===== config.mk =====
export PLATFORM = asap7
export DESIGN_NAME = fir_sample_feeder_flat
export DESIGN_NICKNAME = d
export VERILOG_FILES = /design/src/rtl/fir_feed_pkg.sv /design/src/rtl/fir_sample_feeder_if.sv /design/src/rtl/fir_sample_feeder_fifo.sv /design/src/rtl/fir_sample_feeder.sv /design/src/flat_wrapper.sv
export SDC_FILE = /design/constraint.sdc
export NUM_CORES = 1
export LEC_CHECK = 0
export ABC_CLOCK_PERIOD_IN_PS = 330
export BUFFER_PORTS_ARGS = -buffer_cell BUFx2_ASAP7_75t_R
export CORE_AREA = 1 1 17.2 19
export CORNER = TC
export CTS_CLUSTER_SIZE = 16
export DETAILED_ROUTE_END_ITERATION = 7
export DIE_AREA = 0 0 18.2 20
export MAX_ROUTING_LAYER = M5
export PLACE_DENSITY = 0.47
export REMOVE_ABC_BUFFERS = 1
export SLEW_MARGIN = 20
export SYNTH_ARGS = -nofsm -noshare
export SYNTH_HDL_FRONTEND = slang
export SYNTH_SLANG_ARGS = --single-unit

===== constraint.sdc =====
# times in ps, capacitances in fF
create_clock -name clk -period 330 [get_ports clk]
set_input_delay 49.5 -clock clk [delete_from_list [all_inputs] [get_ports clk]]
set_output_delay 49.5 -clock clk [all_outputs]
set_load 2 [all_outputs]

===== src/rtl/fir_feed_pkg.sv =====
// Shared types and sizing helpers for the FIR sample feeder slice.
package fir_feed_pkg;

  typedef enum logic [1:0] {
    IDLE      = 2'd0,
    WAIT_LOW  = 2'd1,
    WAIT_DONE = 2'd2
  } state_t;

  localparam int DEF_DEPTH    = 8;
  localparam int DEF_MAX_WAIT = 64;

  function automatic int cnt_width(input int depth);
    return $clog2(depth) + 1;
  endfunction

  function automatic int wait_width(input int max_wait);
    return $clog2(max_wait + 1);
  endfunction

  localparam int DEF_CNT_W  = cnt_width(DEF_DEPTH);
  localparam int DEF_WAIT_W = wait_width(DEF_MAX_WAIT);

endpackage


===== src/rtl/fir_sample_feeder_if.sv =====
// Sample stream in, single-sample issue to the FIR MAC, FIR completion back.
interface fir_sample_feeder_if #(
  parameter int INPUT_WIDTH = 8
) ();

  logic signed [INPUT_WIDTH-1:0] s_data;
  logic                          s_valid;
  logic                          s_ready;
  logic signed [INPUT_WIDTH-1:0] fir_data;
  logic                          fir_data_flag;
  logic                          fir_done;

  modport master (
    output s_data, s_valid, fir_done,
    input  s_ready, fir_data, fir_data_flag
  );

  modport slave (
    input  s_data, s_valid, fir_done,
    output s_ready, fir_data, fir_data_flag
  );

endinterface


===== src/rtl/fir_sample_feeder_fifo.sv =====
// Small synchronous FIFO with a combinational head read and occupancy count.
module sync_fifo import fir_feed_pkg::*; #(
  parameter int WIDTH = 8,
  parameter int DEPTH = DEF_DEPTH
) (
  input  logic                          clk,
  input  logic                          rst_n,
  input  logic                          push,
  input  logic                          pop,
  input  logic signed [WIDTH-1:0]       wdata,
  output logic signed [WIDTH-1:0]       rdata,
  output logic [cnt_width(DEPTH)-1:0]   count,
  output logic                          full,
  output logic                          empty
);

  localparam int AW = $clog2(DEPTH);

  logic signed [WIDTH-1:0] mem [DEPTH];
  logic [AW-1:0]           wr_ptr;
  logic [AW-1:0]           rd_ptr;

  // Storage is not reset; contents are meaningless once the pointers clear.
  always_ff @(posedge clk) begin
    if (push) mem[wr_ptr] <= wdata;
  end

  always_ff @(posedge clk or negedge rst_n) begin
    if (!rst_n) begin
      wr_ptr <= '0;
      rd_ptr <= '0;
      count  <= '0;
    end else begin
      if (push) wr_ptr <= wr_ptr + 1'b1;
      if (pop)  rd_ptr <= rd_ptr + 1'b1;
      case ({push, pop})
        2'b10:   count <= count + 1'b1;
        2'b01:   count <= count - 1'b1;
        default: count <= count;
      endcase
    end
  end

  assign rdata = mem[rd_ptr];
  assign full  = (count == (AW+1)'(DEPTH));
  assign empty = (count == '0);

endmodule


===== src/rtl/fir_sample_feeder.sv =====
// Buffers incoming samples and hands them to the sequential FIR one at a time,
// waiting for each busy/done cycle to finish before issuing the next.
module fir_sample_feeder import fir_feed_pkg::*; #(
  parameter int INPUT_WIDTH = 8,
  parameter int DEPTH       = DEF_DEPTH,
  parameter int MAX_WAIT    = DEF_MAX_WAIT
) (
  input  logic                        clk,
  input  logic                        rst_n,
  fir_sample_feeder_if.slave          bus,
  output logic [cnt_width(DEPTH)-1:0] fifo_count,
  output logic                        err_timeout
);

  localparam int WAIT_W = wait_width(MAX_WAIT);

  state_t                        state;
  logic [WAIT_W-1:0]             wait_cnt;
  logic signed [INPUT_WIDTH-1:0] head;
  logic                          push;
  logic                          pop;
  logic                          full;
  logic                          empty;

  assign bus.s_ready = rst_n && !full;
  assign push        = bus.s_valid && bus.s_ready;
  assign pop         = (state == IDLE) && !empty && bus.fir_done;

  sync_fifo #(
    .WIDTH (INPUT_WIDTH),
    .DEPTH (DEPTH)
  ) u_fifo (
    .clk   (clk),
    .rst_n (rst_n),
    .push  (push),
    .pop   (pop),
    .wdata (bus.s_data),
    .rdata (head),
    .count (fifo_count),
    .full  (full),
    .empty (empty)
  );

  // WAIT_LOW tolerates one cycle of done still high, since the FIR only
  // reacts to the flag on the edge after it is issued.
  always_ff @(posedge clk or negedge rst_n) begin
    if (!rst_n) begin
      state             <= IDLE;
      wait_cnt          <= '0;
      bus.fir_data      <= '0;
      bus.fir_data_flag <= 1'b0;
      err_timeout       <= 1'b0;
    end else begin
      case (state)
        IDLE: begin
          if (pop) begin
            bus.fir_data      <= head;
            bus.fir_data_flag <= 1'b1;
            wait_cnt          <= '0;
            state             <= WAIT_LOW;
          end else begin
            bus.fir_data_flag <= 1'b0;
          end
        end
        WAIT_LOW: begin
          bus.fir_data_flag <= 1'b0;
          if (!bus.fir_done) begin
            wait_cnt <= '0;
            state    <= WAIT_DONE;
          end else if (wait_cnt != '0) begin
            err_timeout <= 1'b1;
            state       <= IDLE;
          end else begin
            wait_cnt <= WAIT_W'(1);
          end
        end
        WAIT_DONE: begin
          bus.fir_data_flag <= 1'b0;
          if (bus.fir_done) begin
            state <= IDLE;
          end else if (wait_cnt == WAIT_W'(MAX_WAIT - 1)) begin
            err_timeout <= 1'b1;
            state       <= IDLE;
          end else begin
            wait_cnt <= wait_cnt + 1'b1;
          end
        end
        default: begin
          bus.fir_data_flag <= 1'b0;
          state             <= IDLE;
        end
      endcase
    end
  end

endmodule

===== src/flat_wrapper.sv =====
// flat-port wrapper written by rule: the top's interface ports become plain ports
module fir_sample_feeder_flat import fir_feed_pkg::*;
#(
  parameter int INPUT_WIDTH = 8,
  parameter int DEPTH       = DEF_DEPTH,
  parameter int MAX_WAIT    = DEF_MAX_WAIT
)
  (clk, rst_n, fifo_count, err_timeout, bus_s_data, bus_s_valid, bus_fir_done, bus_s_ready, bus_fir_data, bus_fir_data_flag);
  fir_sample_feeder_if #(.INPUT_WIDTH(INPUT_WIDTH)) bus_i ();
  input  logic clk;
  input  logic rst_n;
  output logic [cnt_width(DEPTH)-1:0] fifo_count;
  output logic err_timeout;
  input wire logic [$bits(bus_i.s_data)-1:0] bus_s_data;
  input wire logic [$bits(bus_i.s_valid)-1:0] bus_s_valid;
  input wire logic [$bits(bus_i.fir_done)-1:0] bus_fir_done;
  output wire logic [$bits(bus_i.s_ready)-1:0] bus_s_ready;
  output wire logic [$bits(bus_i.fir_data)-1:0] bus_fir_data;
  output wire logic [$bits(bus_i.fir_data_flag)-1:0] bus_fir_data_flag;
  assign bus_i.s_data = bus_s_data;
  assign bus_i.s_valid = bus_s_valid;
  assign bus_i.fir_done = bus_fir_done;
  assign bus_s_ready = bus_i.s_ready;
  assign bus_fir_data = bus_i.fir_data;
  assign bus_fir_data_flag = bus_i.fir_data_flag;
  fir_sample_feeder #(.INPUT_WIDTH(INPUT_WIDTH), .DEPTH(DEPTH), .MAX_WAIT(MAX_WAIT)) u_core (.clk(clk), .rst_n(rst_n), .bus(bus_i), .fifo_count(fifo_count), .err_timeout(err_timeout));
endmodule

==> results of run 1 <==
==> stage by stage <==
step           instance area, um^2  power (W)  hold WS [ps]  utilization
5_1_grt                       72.7    0.00185         0.799        0.253
3_3_place_gp                  70.5    0.00157          65.5        0.245
2_1_floorplan                 63.1    0.00144          28.3            -
3_5_place_dp                  70.5    0.00158          65.3        0.245
6_report                      72.7    0.00178          5.46        0.253
4_1_cts                       72.7    0.00179          2.21        0.253
==> worst max-delay path: cells and delay by family (launching register included) <==
| family | cells | cell delay (ps) |
|---|---|---|
| DFF | 1 | 75 |
| buffers and inverters | 1 | 39 |
| AOI/OAI and AO/OA | 3 | 110 |
| and+or+nand+nor | 2 | 64 |
==> report_power, final <==
group	total (W)	internal, W	switching, W
logic	0.000813	0.000440	0.000373
registers	0.000746	0.000617	0.000128
clock network	0.000219	0.0000982	0.000121
total	0.00178	0.00115	0.000623
==> layout make-up <==
cell class / instances / area, um^2 / area share
flip-flops and latches: 93 / 29.7 / 0.408
repair buffers: 44 / 3.53 / 0.0485
clock inverters: 4 / 0.627 / 0.00862
multi-input cells: 307 / 29.7 / 0.408
well taps: 132 / 3.85 / 0.0529
tie cells: 29 / 1.27 / 0.0174
clock buffers: 12 / 1.59 / 0.0219
inverters: 57 / 2.52 / 0.0347
==> flip-flops by register name, indices dropped and copies added, names as in the netlist <==
name and cells:
u_core.bus.fir_data 8, u_core.bus.fir_data_flag 1, u_core.err_timeout 1, u_core.state 2, u_core.u_fifo.count 4, u_core.u_fifo.mem 64, u_core.u_fifo.rd_ptr 3, u_core.u_fifo.wr_ptr 3
u_core.wait_cnt 7
==> path summary, 6_finish.rpt <==
| check | start | depth (start not counted) | to |
|---|---|---|---|
| setup / recovery | u_core.u_fifo.count[2] | 6 | u_core.wait_cnt[0] |
| hold / removal | bus_s_valid | 2 | u_core.u_fifo.count[3] |
| setup reg to reg | u_core.u_fifo.count[2] | 6 | u_core.wait_cnt[0] |
| hold reg to reg | u_core.u_fifo.mem[3][7] | 2 | u_core.u_fifo.mem[3][7] |
| max in group asynchronous | rst_n | 2 | u_core.bus.fir_data[1] |
| min in group asynchronous | rst_n | 2 | u_core.wait_cnt[5] |
==> per-layer routing <==
metal  vias up  share of wire
M6           0              0
M5           0          0.027
M2        2378           0.43
M4          23          0.056
M1        1693              -
M7           -              0
M3         133           0.49
==> placed cells by master, fill, tap and decap left out, types with 2 or more instances in the layout <==
cell,count
AND2x2,8
AND3x1,12
AND4x1,7
AO21x1,65
AOI221x1,2
BUFx2,26
BUFx3,17
BUFx4,9
BUFx4f,2
DFFASRHQNx1,29
DFFHQNx1,64
INVx1,55
INVx2,2
INVx6,2
NAND2x1,53
NOR2x1,52
OA211x2,33
OA21x2,27
OAI21x1,8
OR3x1,22
OR4x1,3
OR5x1,2
TIEHIx1,29
XNOR2x2,7
==> cells by family (layout without fill, tap and decap cells) <==
family	Yosys count	count (layout)
compound gates	137	137
fa+ha+maj	1	1
simple gates	162	162
other cells	1	29
flops	93	93
xor+xnor	7	7
buf+inv	89	117
==> summary.md, run 1 <==
| Metric | Value |
|---|---|
| Placed Instances | `662` |
| Clock Skew | `5.32 ps` |
| Area leader, netlist | `DFFHQNx1` |
| Top post-synthesis cells by area | `DFFHQNx1, DFFASRHQNx1, AO21x1, NAND2x1, NOR2x1` |
| Post-synthesis sequential area ratio | `0.454` |
| CTS Buf Count | `9` |
| I/O Pins | `27` |
| Cell area after synthesis | `65.4 um^2` |
| Pins over their slew limit | `0` |
| Cell variety after synth | `28` |
| Critical path, cell by cell | `NAND3x1 -> OA21x2 -> BUFx3 -> AOI221x1 -> NAND2x1 -> OA21x2` |
| Cells after Synth | `490` |
| Clk slew on worst S/H paths | `26 ps` |
| XOR/XNOR Fraction of Synth Area | `0.0172` |
| Layout overhead on the synthesized area | `11.2%` |
| Longest Clk Path Bufs | `2` |
| Gr usage total | `0.0566` |
| DP Worst Slack | `27.3 ps` |
| Status | `complete, no violations` |
| Worst-Skew Late Latency | `68 ps` |
| Setup ws final | `23.9 ps` |
| CTS tree | `built` |
| DRT iter0 DRCs | `103` |
| Grt total ovfl | `0` |
| Commonest cells in the netlist | `AO21x1, DFFHQNx1, INVx1, NAND2x1, NOR2x1` |
| Reg2Reg Setup Slack | `24 ps` |
| Peak Freq | `3270 MHz` |
| Pleak | `51.2 nW` |
| Compound-gate portion of the synthesized area | `0.212` |
| Power per cell area | `24,400 nW/um^2` |
| MaxCap Viol Count | `0` |
| FF+latch count, synth | `93` |
| Largest family of logic cells by synthesized area | `simple AND/OR/NAND/NOR gates` |
| Simple-gate area share of the yosys netlist | `0.221` |
| Syn_area_per_cell | `0.133 um^2` |
| M3 WL | `625 um` |
| Arrival @ worst endpoint | `356 ps` |
| Fin Setup TNS | `0 ps` |
| Avg WL per Cell | `1.88 um` |
| Post CTS Setup Buffer Count | `0` |
| DR WL M4 | `71 um` |
| Worst vdd ir | `6.72 mV` |
| Via/cell ratio | `6.23` |
| Clk sinks | `93` |
| # rows | `66` |
| DR pass1 iterations | `4` |
| Endpoints failing hold | `0` |
| Adder-cell area share of the yosys netlist | `0.00312` |
| Final Non-Filler Cells | `678` |
| M2 Routed Length | `545 um` |
| Count leader, synth | `AO21x1` |
| GRT M3 Usage | `0.0871` |
| Setup Viol. Count Final | `0` |
| Fill cells | `1,289` |
| Vias | `4,227` |
| Final routed DRC violation total | `0` |
| Most common cell on crit path | `OA21x2` |
| GRT M2 Usage | `0.0998` |
| Antenna-violating nets left | `0` |
| Worst path max stage delay | `75 ps` |
| Core area | `288 um^2` |
| Antenna diodes | `0` |
| RD Place Congestion | `0.539` |
| Initial core utilization | `0.227` |
| Most used DFF post-synth | `DFFHQNx1` |
| Hold Buf Count CTS | `0` |
| Critical path type | `reg -> reg` |
| Fin nets | `554` |
| M4 Use GR | `0.0130` |
| Period utilization | `0.928` |
| First-pass GRT wire length | `2.00 mm` |
| Tightest Hold Check Type | `in -> reg` |
| Die area | `364 um^2` |
| Post-synth top area share | `0.285` |
| IO Port Bufs | `26` |
| Critical Path RT | `380 ps` |
| Vias in the first global route | `4,000` |
| Die width | `18.2 um` |
| Synth async-reset ratio | `0.312` |
| Pin count of the biggest net entering global routing | `68` |
| Final WL | `1.28 mm` |
| CP startpoint kind | `register` |
| Detail Placement HPWL | `819 um` |
| Critical-path maximum fanout | `17` |
| Minimum clock period after layout | `306 ps` |
| Relative slew slack | `0.628` |
| # resized after CTS | `0` |
| CP Capture Type | `register` |
| Root buffer cell | `BUFx4` |
| H-tree Lvls | `3` |
| Share of cells above drive strength 1 | `0.256` |
| RSZ-0062 raised after global routing | `no` |
| GR peak layer | `M2` |
| Die Ht | `20 um` |
| Synthesis Warnings | `1` |
| CP max stage cell | `DFFASRHQNx1` |
| Slew @ Worst Pin | `119 ps` |
No activity file was read; power rests on OpenSTA's default activity.
==> run 2, diff against run 1 <==
--- a/config.mk
+++ b/config.mk
@@ -7,15 +7,17 @@
 export LEC_CHECK = 0
 export ABC_CLOCK_PERIOD_IN_PS = 330
 export BUFFER_PORTS_ARGS = -buffer_cell BUFx2_ASAP7_75t_R
-export CORE_AREA = 1 1 17.2 19
+export CORE_AREA = 1 1 17.5 19.3
 export CORNER = TC
 export CTS_CLUSTER_SIZE = 16
 export DETAILED_ROUTE_END_ITERATION = 7
-export DIE_AREA = 0 0 18.2 20
+export DIE_AREA = 0 0 18.5 20.3
 export MAX_ROUTING_LAYER = M5
 export PLACE_DENSITY = 0.47
 export REMOVE_ABC_BUFFERS = 1
 export SLEW_MARGIN = 20
 export SYNTH_ARGS = -nofsm -noshare
 export SYNTH_HDL_FRONTEND = slang
+export SYNTH_HIERARCHICAL = 1
+export SYNTH_MINIMUM_KEEP_SIZE = 0
 export SYNTH_SLANG_ARGS = --single-unit
==> summary.md, run 2 <==
| Metric | Value |
|---|---|
| Status | `complete, no violations (unchanged)` |
| Clk slew on worst S/H paths | `27 ps (was 26 ps)` |
| RD Place Congestion | `0.569 (was 0.539)` |
| Critical path buffers and inverters | `2 (was 1)` |
| Critical path, cell by cell | `AND3x1 -> AND2x2 -> INVx1 -> AND3x1 -> INVx8 -> AND2x2 -> FAx1 -> AND3x1 -> AO21x1 -> XNOR2x2 (was NAND3x1 -> OA21x2 -> BUFx3 -> AOI221x1 -> NAND2x1 -> OA21x2)` |
| Clock power share | `0.128 (was 0.123)` |
| Power per cell area | `23,500 nW/um^2 (was 24,400 nW/um^2)` |
| Vias | `4,163 (was 4,227)` |
| Worst vdd ir | `7.51 mV (was 6.72 mV)` |
| I/O Pins | `27 (unchanged)` |
| Worst path max stage delay | `65 ps (was 75 ps)` |
| Die area | `376 um^2 (was 364 um^2)` |
| Period utilization | `0.958 (was 0.928)` |
| Final routed DRC violation total | `0 (unchanged)` |
| DRT iter0 DRCs | `100 (was 103)` |
| RSZ-0062 raised after global routing | `no (unchanged)` |
| Antenna diodes | `0 (unchanged)` |
| Combinational share of power | `0.440 (was 0.457)` |
| Setup Viol. Count Final | `0 (unchanged)` |
| Pin count of the biggest net entering global routing | `35 (was 68)` |
| Clock Skew | `4.83 ps (was 5.32 ps)` |
| Antenna-violating nets left | `0 (unchanged)` |
| Avg WL per Cell | `1.85 um (was 1.88 um)` |
| CP max stage cell | `DFFASRHQNx1 (unchanged)` |
| Fill cells | `1,320 (was 1,289)` |
| Endpoints failing hold | `0 (unchanged)` |
| Critical path type | `reg -> reg (unchanged)` |
| Reg2reg path depth | `10 (was 6)` |
| Post-synthesis sequential area ratio | `0.440 (was 0.454)` |
| # rows | `67 (was 66)` |
| Final WL | `1.27 mm (was 1.28 mm)` |
| Area leader, netlist | `DFFHQNx1 (unchanged)` |
| First-pass GRT wire length | `1.99 mm (was 2.00 mm)` |
| Power Internal | `0.00113 W (was 0.00115 W)` |
| Tightest Hold Check Type | `in -> async (was in -> reg)` |
| Critical Path RT | `381 ps (was 380 ps)` |
| CP Capture Type | `register (unchanged)` |
| Reg2Reg Setup Slack | `14 ps (was 24 ps)` |
| Post-Place Cell Area | `71.5 um^2 (was 70.5 um^2)` |
| Post-route cell area | `73.7 um^2 (was 72.7 um^2)` |
| Die Ht | `20.3 um (was 20 um)` |
| Share of cells above drive strength 1 | `0.284 (was 0.256)` |
| Fin Setup TNS | `0 ps (unchanged)` |
| Gr usage total | `0.0543 (was 0.0566)` |
| CTS tree | `built (unchanged)` |
| Critical path's top delay family | `simple AND/OR/NAND/NOR gates (was compound AO/OA/AOI/OAI gates)` |
| Slew @ Worst Pin | `87.7 ps (was 119 ps)` |
| Most common cell after layout, fill and taps aside | `DFFHQNx1 (was AO21x1)` |
| Worst-Skew Late Latency | `67 ps (was 68 ps)` |
| Commonest cells in the netlist | `DFFHQNx1, NAND2x1, INVx1, NOR2x1, AO21x1 (was AO21x1, DFFHQNx1, INVx1, NAND2x1, NOR2x1)` |
| Cell area after synthesis | `67.3 um^2 (was 65.4 um^2)` |
| Cell variety after synth | `36 (was 28)` |
| Synth async-reset ratio | `0.312 (unchanged)` |
| Cells after Synth | `498 (was 490)` |
| Most common cell on crit path | `AND3x1 (was OA21x2)` |
| Largest register FFs | `64 (unchanged)` |
| Clk sinks | `93 (unchanged)` |
| Core area | `298 um^2 (was 288 um^2)` |
| DR pass1 iterations | `4 (unchanged)` |
| Peak Freq | `3160 MHz (was 3270 MHz)` |
| Pins over their slew limit | `0 (unchanged)` |
| Grt total ovfl | `0 (unchanged)` |
| Switching pwr | `0.000607 W (was 0.000623 W)` |
| Seq pwr share | `0.432 (was 0.419)` |
| H-tree Lvls | `3 (unchanged)` |
| Most used DFF post-synth | `DFFHQNx1 (unchanged)` |
| Sw Share | `0.350 (about the same)` |
| Layout overhead on the synthesized area | `9.44% (was 11.2%)` |
| WHS | `7.62 ps (was 5.46 ps)` |
| Die width | `18.5 um (was 18.2 um)` |
| Fin nets | `561 (was 554)` |
| Vias in the first global route | `3,881 (was 4,000)` |
| IO Port Bufs | `26 (unchanged)` |
| Path length in cells of the critical path | `10 (was 6)` |
| Via/cell ratio | `6.06 (was 6.23)` |
| Relative slew slack | `0.726 (was 0.628)` |
| Critical-path maximum fanout | `7 (was 17)` |
| CP startpoint kind | `register (unchanged)` |
| Register area | `29.7 um^2 (unchanged)` |
| Syn_area_per_cell | `0.135 um^2 (was 0.133 um^2)` |
| Biggest register | `u_core/u_fifo/mem (was u_core.u_fifo.mem)` |
| Top post-synthesis cells by area | `DFFHQNx1, DFFASRHQNx1, NAND2x1, NOR2x1, AO21x1 (was DFFHQNx1, DFFASRHQNx1, AO21x1, NAND2x1, NOR2x1)` |
| Count leader, synth | `DFFHQNx1 (was AO21x1)` |
| Minimum clock period after layout | `316 ps (was 306 ps)` |
| CTS Buf Count | `9 (unchanged)` |
| Commonest non-fill, non-tap cells in the layout | `DFFHQNx1, NAND2x1, INVx1 (was AO21x1, DFFHQNx1, INVx1)` |
| Synthesis Warnings | `34 (was 1)` |
| R2R Path End | `u_core/u_fifo/count[2] (was u_core.wait_cnt[0])` |
| Critical path origin | `u_core/u_fifo/count[2] (was u_core.u_fifo.count[2])` |
| MaxCap Viol Count | `0 (unchanged)` |
| Root buffer cell | `BUFx4 (unchanged)` |
| Critical Path Sink | `u_core/u_fifo/count[2] (was u_core.wait_cnt[0])` |
| Post-synth top area share | `0.277 (was 0.285)` |
| Initial core utilization | `0.226 (was 0.227)` |
| FF+latch count, synth | `93 (unchanged)` |
| Area of the multi-input gates | `29.6 um^2 (was 29.7 um^2)` |
| Longest Clk Path Bufs | `2 (unchanged)` |
| Worst R2R Start | `u_core/u_fifo/count[2] (was u_core.u_fifo.count[2])` |
| Detail Placement HPWL | `845 um (was 819 um)` |
| Arrival @ worst endpoint | `368 ps (was 356 ps)` |
| Util after Layout | `0.247 (was 0.253)` |
| Top flop regs | `u_core/u_fifo/mem: 64 flops, u_core/bus.fir_data: 8 flops, u_core/wait_cnt: 7 flops (was u_core.u_fifo.mem: 64 flops, u_core.bus.fir_data: 8 flops, u_core.wait_cnt: 7 flops)` |
| Pleak | `54.9 nW (was 51.2 nW)` |
-- run 2: metrics by stage --
step	cells	setup WS, ps	power, W
floorplan	491	-50.7	0.00138
global placement	669	12.4	0.00152
detailed placement	669	7.45	0.00152
CTS	686	6.00	0.00174
global route	687	3.22	0.00180
finish	687	13.8	0.00173
-- run 2: per-layer routing --
layer / track usage / routed length, um
M2: 0.0951 / 564
M7: - / 0
M3: 0.0828 / 613
M6: - / 0
M4: 0.0110 / 55
M5: 0.0147 / 36
-- run 2: logic make-up after synthesis --
| kind of cell | count (synthesis) | synth area share |
|---|---|---|
| and+or+nand+nor | 168 | 0.225 |
| xor gates and xnor gates | 8 | 0.0191 |
| AOI/OAI and AO/OA | 127 | 0.193 |
| buffers and inverters | 99 | 0.118 |
| DFF | 93 | 0.440 |
| other | 2 | 0.00130 |
| adders and majority gates | 1 | 0.00303 |
-- run 2: how the worst min path moves through the flow --
stage,from,endpoint,cells after the start
after floorplan,rst_n,u_core/bus.fir_data[0],0
after global placement,u_core/u_fifo/mem[2][4],u_core/u_fifo/mem[2][4],2
after detailed placement,u_core/u_fifo/mem[2][4],u_core/u_fifo/mem[2][4],2
after CTS,rst_n,u_core/bus.fir_data_flag,2
after global routing,rst_n,u_core/err_timeout,2
final,rst_n,u_core/err_timeout,2
-- run 2: power groups by stage --
stage | Sequential (W) | Combinational, W | Clock [W]
3_5_place_dp | 0.000762 | 0.000763 | 0
2_1_floorplan | 0.000772 | 0.000607 | 0
6_report | 0.000748 | 0.000763 | 0.000222
3_3_place_gp | 0.000761 | 0.000758 | 0
4_1_cts | 0.000749 | 0.000767 | 0.000227
5_1_grt | 0.000759 | 0.000805 | 0.000238
-- run 2: final cells by class --
class	count	area share
well taps	134	0.0530
tie cells	29	0.0172
multi-input cells	304	0.402
clock buffers	13	0.0237
clock inverters	3	0.00376
inverters	65	0.0413
repair buffers	46	0.0564
flip-flops and latches	93	0.402
-- run 2: worst register-to-register path, delay by kind of cell, from the launching register on --
family,cells,stage delay (ps)
adders and majority gates,1,26
and+or+nand+nor,5,147
DFF,1,65
AOI/OAI and AO/OA,1,18
buffers and inverters,2,24
xor gates and xnor gates,1,24
-- run 2: timing repair --
item | 4_1_cts | 5_1_grt
resized for setup | 0 | 0
setup buffers | 0 | 1
setup endpoints to repair | 0 | 8
hold endpoints to repair | 1 | 0
hold buffers | 1 | 0
==> run 3, diff against run 2 <==
--- a/config.mk
+++ b/config.mk
@@ -5,7 +5,7 @@
 export SDC_FILE = /design/constraint.sdc
 export NUM_CORES = 1
 export LEC_CHECK = 0
-export ABC_CLOCK_PERIOD_IN_PS = 330
+export ABC_CLOCK_PERIOD_IN_PS = 280
 export BUFFER_PORTS_ARGS = -buffer_cell BUFx2_ASAP7_75t_R
 export CORE_AREA = 1 1 17.5 19.3
 export CORNER = TC
==> constraint.sdc (replaced) <==
# times in ps, capacitances in fF
create_clock -name clk -period 280 [get_ports clk]
set_input_delay 42 -clock clk [delete_from_list [all_inputs] [get_ports clk]]
set_output_delay 42 -clock clk [all_outputs]
set_load 2 [all_outputs]
==> summary.md, run 3 (synthesized netlist as in run 2, its figures left out) <==
| Metric | Value |
|---|---|
| Status | `finished, violations left (was complete, no violations)` |
| Violated checks | `setup timing` |
| Endpoints failing hold | `0 (unchanged)` |
| Post-route cell area | `80.0 um^2 (was 73.7 um^2)` |
| Final Non-Filler Cells | `717 (was 687)` |
| IO Port Bufs | `26 (unchanged)` |
| Pleak | `65.5 nW (was 54.9 nW)` |
| DP Worst Slack | `-35.9 ps (was 7.45 ps)` |
| Clock Skew | `5.04 ps (was 4.83 ps)` |
| Period utilization | `1.06 (was 0.958)` |
| Die width | `18.5 um (unchanged)` |
| Longest Clk Path Bufs | `2 (unchanged)` |
| CP startpoint kind | `register (unchanged)` |
| Relative slew slack | `0.703 (was 0.726)` |
| Critical Path RT | `333 ps (was 381 ps)` |
| Die area | `376 um^2 (unchanged)` |
| Largest register FFs | `64 (unchanged)` |
| Commonest non-fill, non-tap cells in the layout | `DFFHQNx1, INVx1, AO21x1 (was DFFHQNx1, NAND2x1, INVx1)` |
| Setup Viol. Count Final | `51 (was 0)` |
| Most common cell on crit path | `AND3x1 (unchanged)` |
| Post-Place Cell Area | `73.9 um^2 (was 71.5 um^2)` |
| M2 Routed Length | `592 um (was 564 um)` |
| Critical path type | `reg -> reg (unchanged)` |
| Critical path origin | `u_core/u_fifo/count[0] (was u_core/u_fifo/count[2])` |
| RSZ-0062 raised after global routing | `yes (was no)` |
| Peak Freq | `3360 MHz (was 3160 MHz)` |
| Worst R2R Start | `u_core/u_fifo/count[0] (was u_core/u_fifo/count[2])` |
| M3 WL | `703 um (was 613 um)` |
| H-tree Lvls | `3 (unchanged)` |
| Reg2reg path depth | `9 (was 10)` |
| Biggest register | `u_core/u_fifo/mem (unchanged)` |
| Top flop regs | `u_core/u_fifo/mem: 64 flops, u_core/bus.fir_data: 8 flops, u_core/wait_cnt: 7 flops (unchanged)` |
| Pins over their slew limit | `0 (unchanged)` |
| # rows | `67 (unchanged)` |
| Vias in the first global route | `3,992 (was 3,881)` |
| Root buffer cell | `BUFx4 (unchanged)` |
| DR WL M4 | `68 um (was 55 um)` |
| Final WL | `1.39 mm (was 1.27 mm)` |
| Fin nets | `592 (was 561)` |
| I/O Pins | `27 (unchanged)` |
| Reg2Reg Setup Slack | `-18 ps (was 14 ps)` |
| CTS tree | `built (unchanged)` |
| Critical-path maximum fanout | `4 (was 7)` |
| Via/cell ratio | `6.06 (about the same)` |
| MaxCap Viol Count | `0 (unchanged)` |
| R2R Path End | `u_core/u_fifo/count[2] (unchanged)` |
| Layout overhead on the synthesized area | `18.7% (was 9.44%)` |
| Arrival @ worst endpoint | `351 ps (was 368 ps)` |
| DR pass1 iterations | `4 (unchanged)` |
| Core area | `298 um^2 (unchanged)` |
| Hold path start | `bus_s_data[3]` |
| First-pass GRT wire length | `2.06 mm (was 1.99 mm)` |
| CP max stage cell | `DFFASRHQNx1 (unchanged)` |
| Most common cell after layout, fill and taps aside | `DFFHQNx1 (unchanged)` |
| Tightest Hold Check Type | `in -> reg (was in -> async)` |
| Minimum clock period after layout | `298 ps (was 316 ps)` |
| Slew @ Worst Pin | `95.0 ps (was 87.7 ps)` |
| Critical path, cell by cell | `AND3x1 -> AND2x2 -> INVx2 -> AND4x2 -> AND2x4 -> FAx1 -> AND3x1 -> AO21x1 -> XNOR2x2 (was AND3x1 -> AND2x2 -> INVx1 -> AND3x1 -> INVx8 -> AND2x2 -> FAx1 -> AND3x1 -> AO21x1 -> XNOR2x2)` |
| Worst path max stage delay | `65 ps (about the same)` |
| Share of cells above drive strength 1 | `0.388 (was 0.284)` |
| Clk sinks | `93 (unchanged)` |
| Grt total ovfl | `0 (unchanged)` |
| Initial core utilization | `0.226 (unchanged)` |
| WHS Path Cells | `2` |
| Clk slew on worst S/H paths | `30 ps (was 27 ps)` |
| Setup ws final | `-17.5 ps (was 13.8 ps)` |
| Antenna diodes | `0 (unchanged)` |
| Final routed DRC violation total | `0 (unchanged)` |
| Antenna-violating nets left | `0 (unchanged)` |
| RD Place Congestion | `0.576 (was 0.569)` |
| Vias | `4,347 (was 4,163)` |
| Avg WL per Cell | `1.94 um (was 1.85 um)` |
| CP Capture Type | `register (unchanged)` |
| Tot Pwr | `0.00218 W (was 0.00173 W)` |
| Detail Placement HPWL | `911 um (was 845 um)` |
| DRT iter0 DRCs | `91 (was 100)` |
| CTS Buf Count | `9 (unchanged)` |
| Worst vdd ir | `8.15 mV (was 7.51 mV)` |
| Pin count of the biggest net entering global routing | `35 (unchanged)` |
| Power per cell area | `27,300 nW/um^2 (was 23,500 nW/um^2)` |
| Worst-Skew Late Latency | `67 ps (about the same)` |
| Worst min-delay path endpoint | `u_core/u_fifo/mem[0][3]` |
| Placed Instances | `692 (was 669)` |
| Gr usage total | `0.0568 (was 0.0543)` |
| Die Ht | `20.3 um (unchanged)` |
==> run 3: cell count changes in the layout (fill, tap and decap cells not counted), sizes merged <==
cell / before / now
BUF: 59 / 89
INV: 68 / 67
CKINVDC: 0 / 1
==> run 3: per-stage QoR <==
stage               setup TNS, ps   util  hold slack [ps]
floorplan                   -4635      -             20.8
global placement            -1491  0.248             65.0
detailed placement          -1659  0.248             65.3
CTS                          -246  0.259             2.85
global route                 -770  0.268            0.553
finish                       -490  0.268             4.66
==> run 3: per-layer routing <==
layer  vias up  global-route usage  part of all wire
M6           0                   -                 0
M2        2434              0.0962              0.43
M1        1757                   -                 -
M5           0              0.0119             0.019
M3         137              0.0910              0.51
M4          19              0.0126             0.049
M7           -                   -                 0
==> run 3: worst max-delay path, delay by kind of cell (launching register included) <==
family | cells | cell delay [ps]
compound gates | 1 | 23
xor+xnor | 1 | 29
fa+ha+maj | 1 | 19
buf+inv | 1 | 8
flops | 1 | 65
simple gates | 5 | 139
==> run 3: layout make-up <==
type,instances,area (um^2)
well taps,134,3.91
clock buffers,12,1.91
fillers,1273,218
repair buffers,77,7.73
tie cells,29,1.27
flip-flops and latches,93,29.7
inverters,65,3.09
clock inverters,3,0.467
multi-input cells,304,31.9
==> run 3: what timing repair did <==
action                                  4_1_cts  5_1_grt
pin swaps                                    10        7
setup buffers                                 3        1
cloned                                        1        3
gates resized for setup                      12       45
hold buffers                                  2        0
hold endpoints to repair                      5        0
endpoints found under the setup margin       72       69
==> run 3: report_power, final <==
part | switching [W] | internal, W
registers | 0.000184 | 0.000716
clock network | 0.000139 | 0.000141
logic | 0.000444 | 0.000558
total | 0.000767 | 0.00142
==> run 3: worst max-delay path by stage <==
stage	end	cells past startpoint
after global routing	u_core/u_fifo/count[2]	9
after global placement	u_core/u_fifo/count[2]	10
final	u_core/u_fifo/count[2]	9
after floorplan	u_core/u_fifo/count[2]	9
after detailed placement	u_core/u_fifo/count[2]	10
after CTS	u_core/u_fifo/count[2]	9
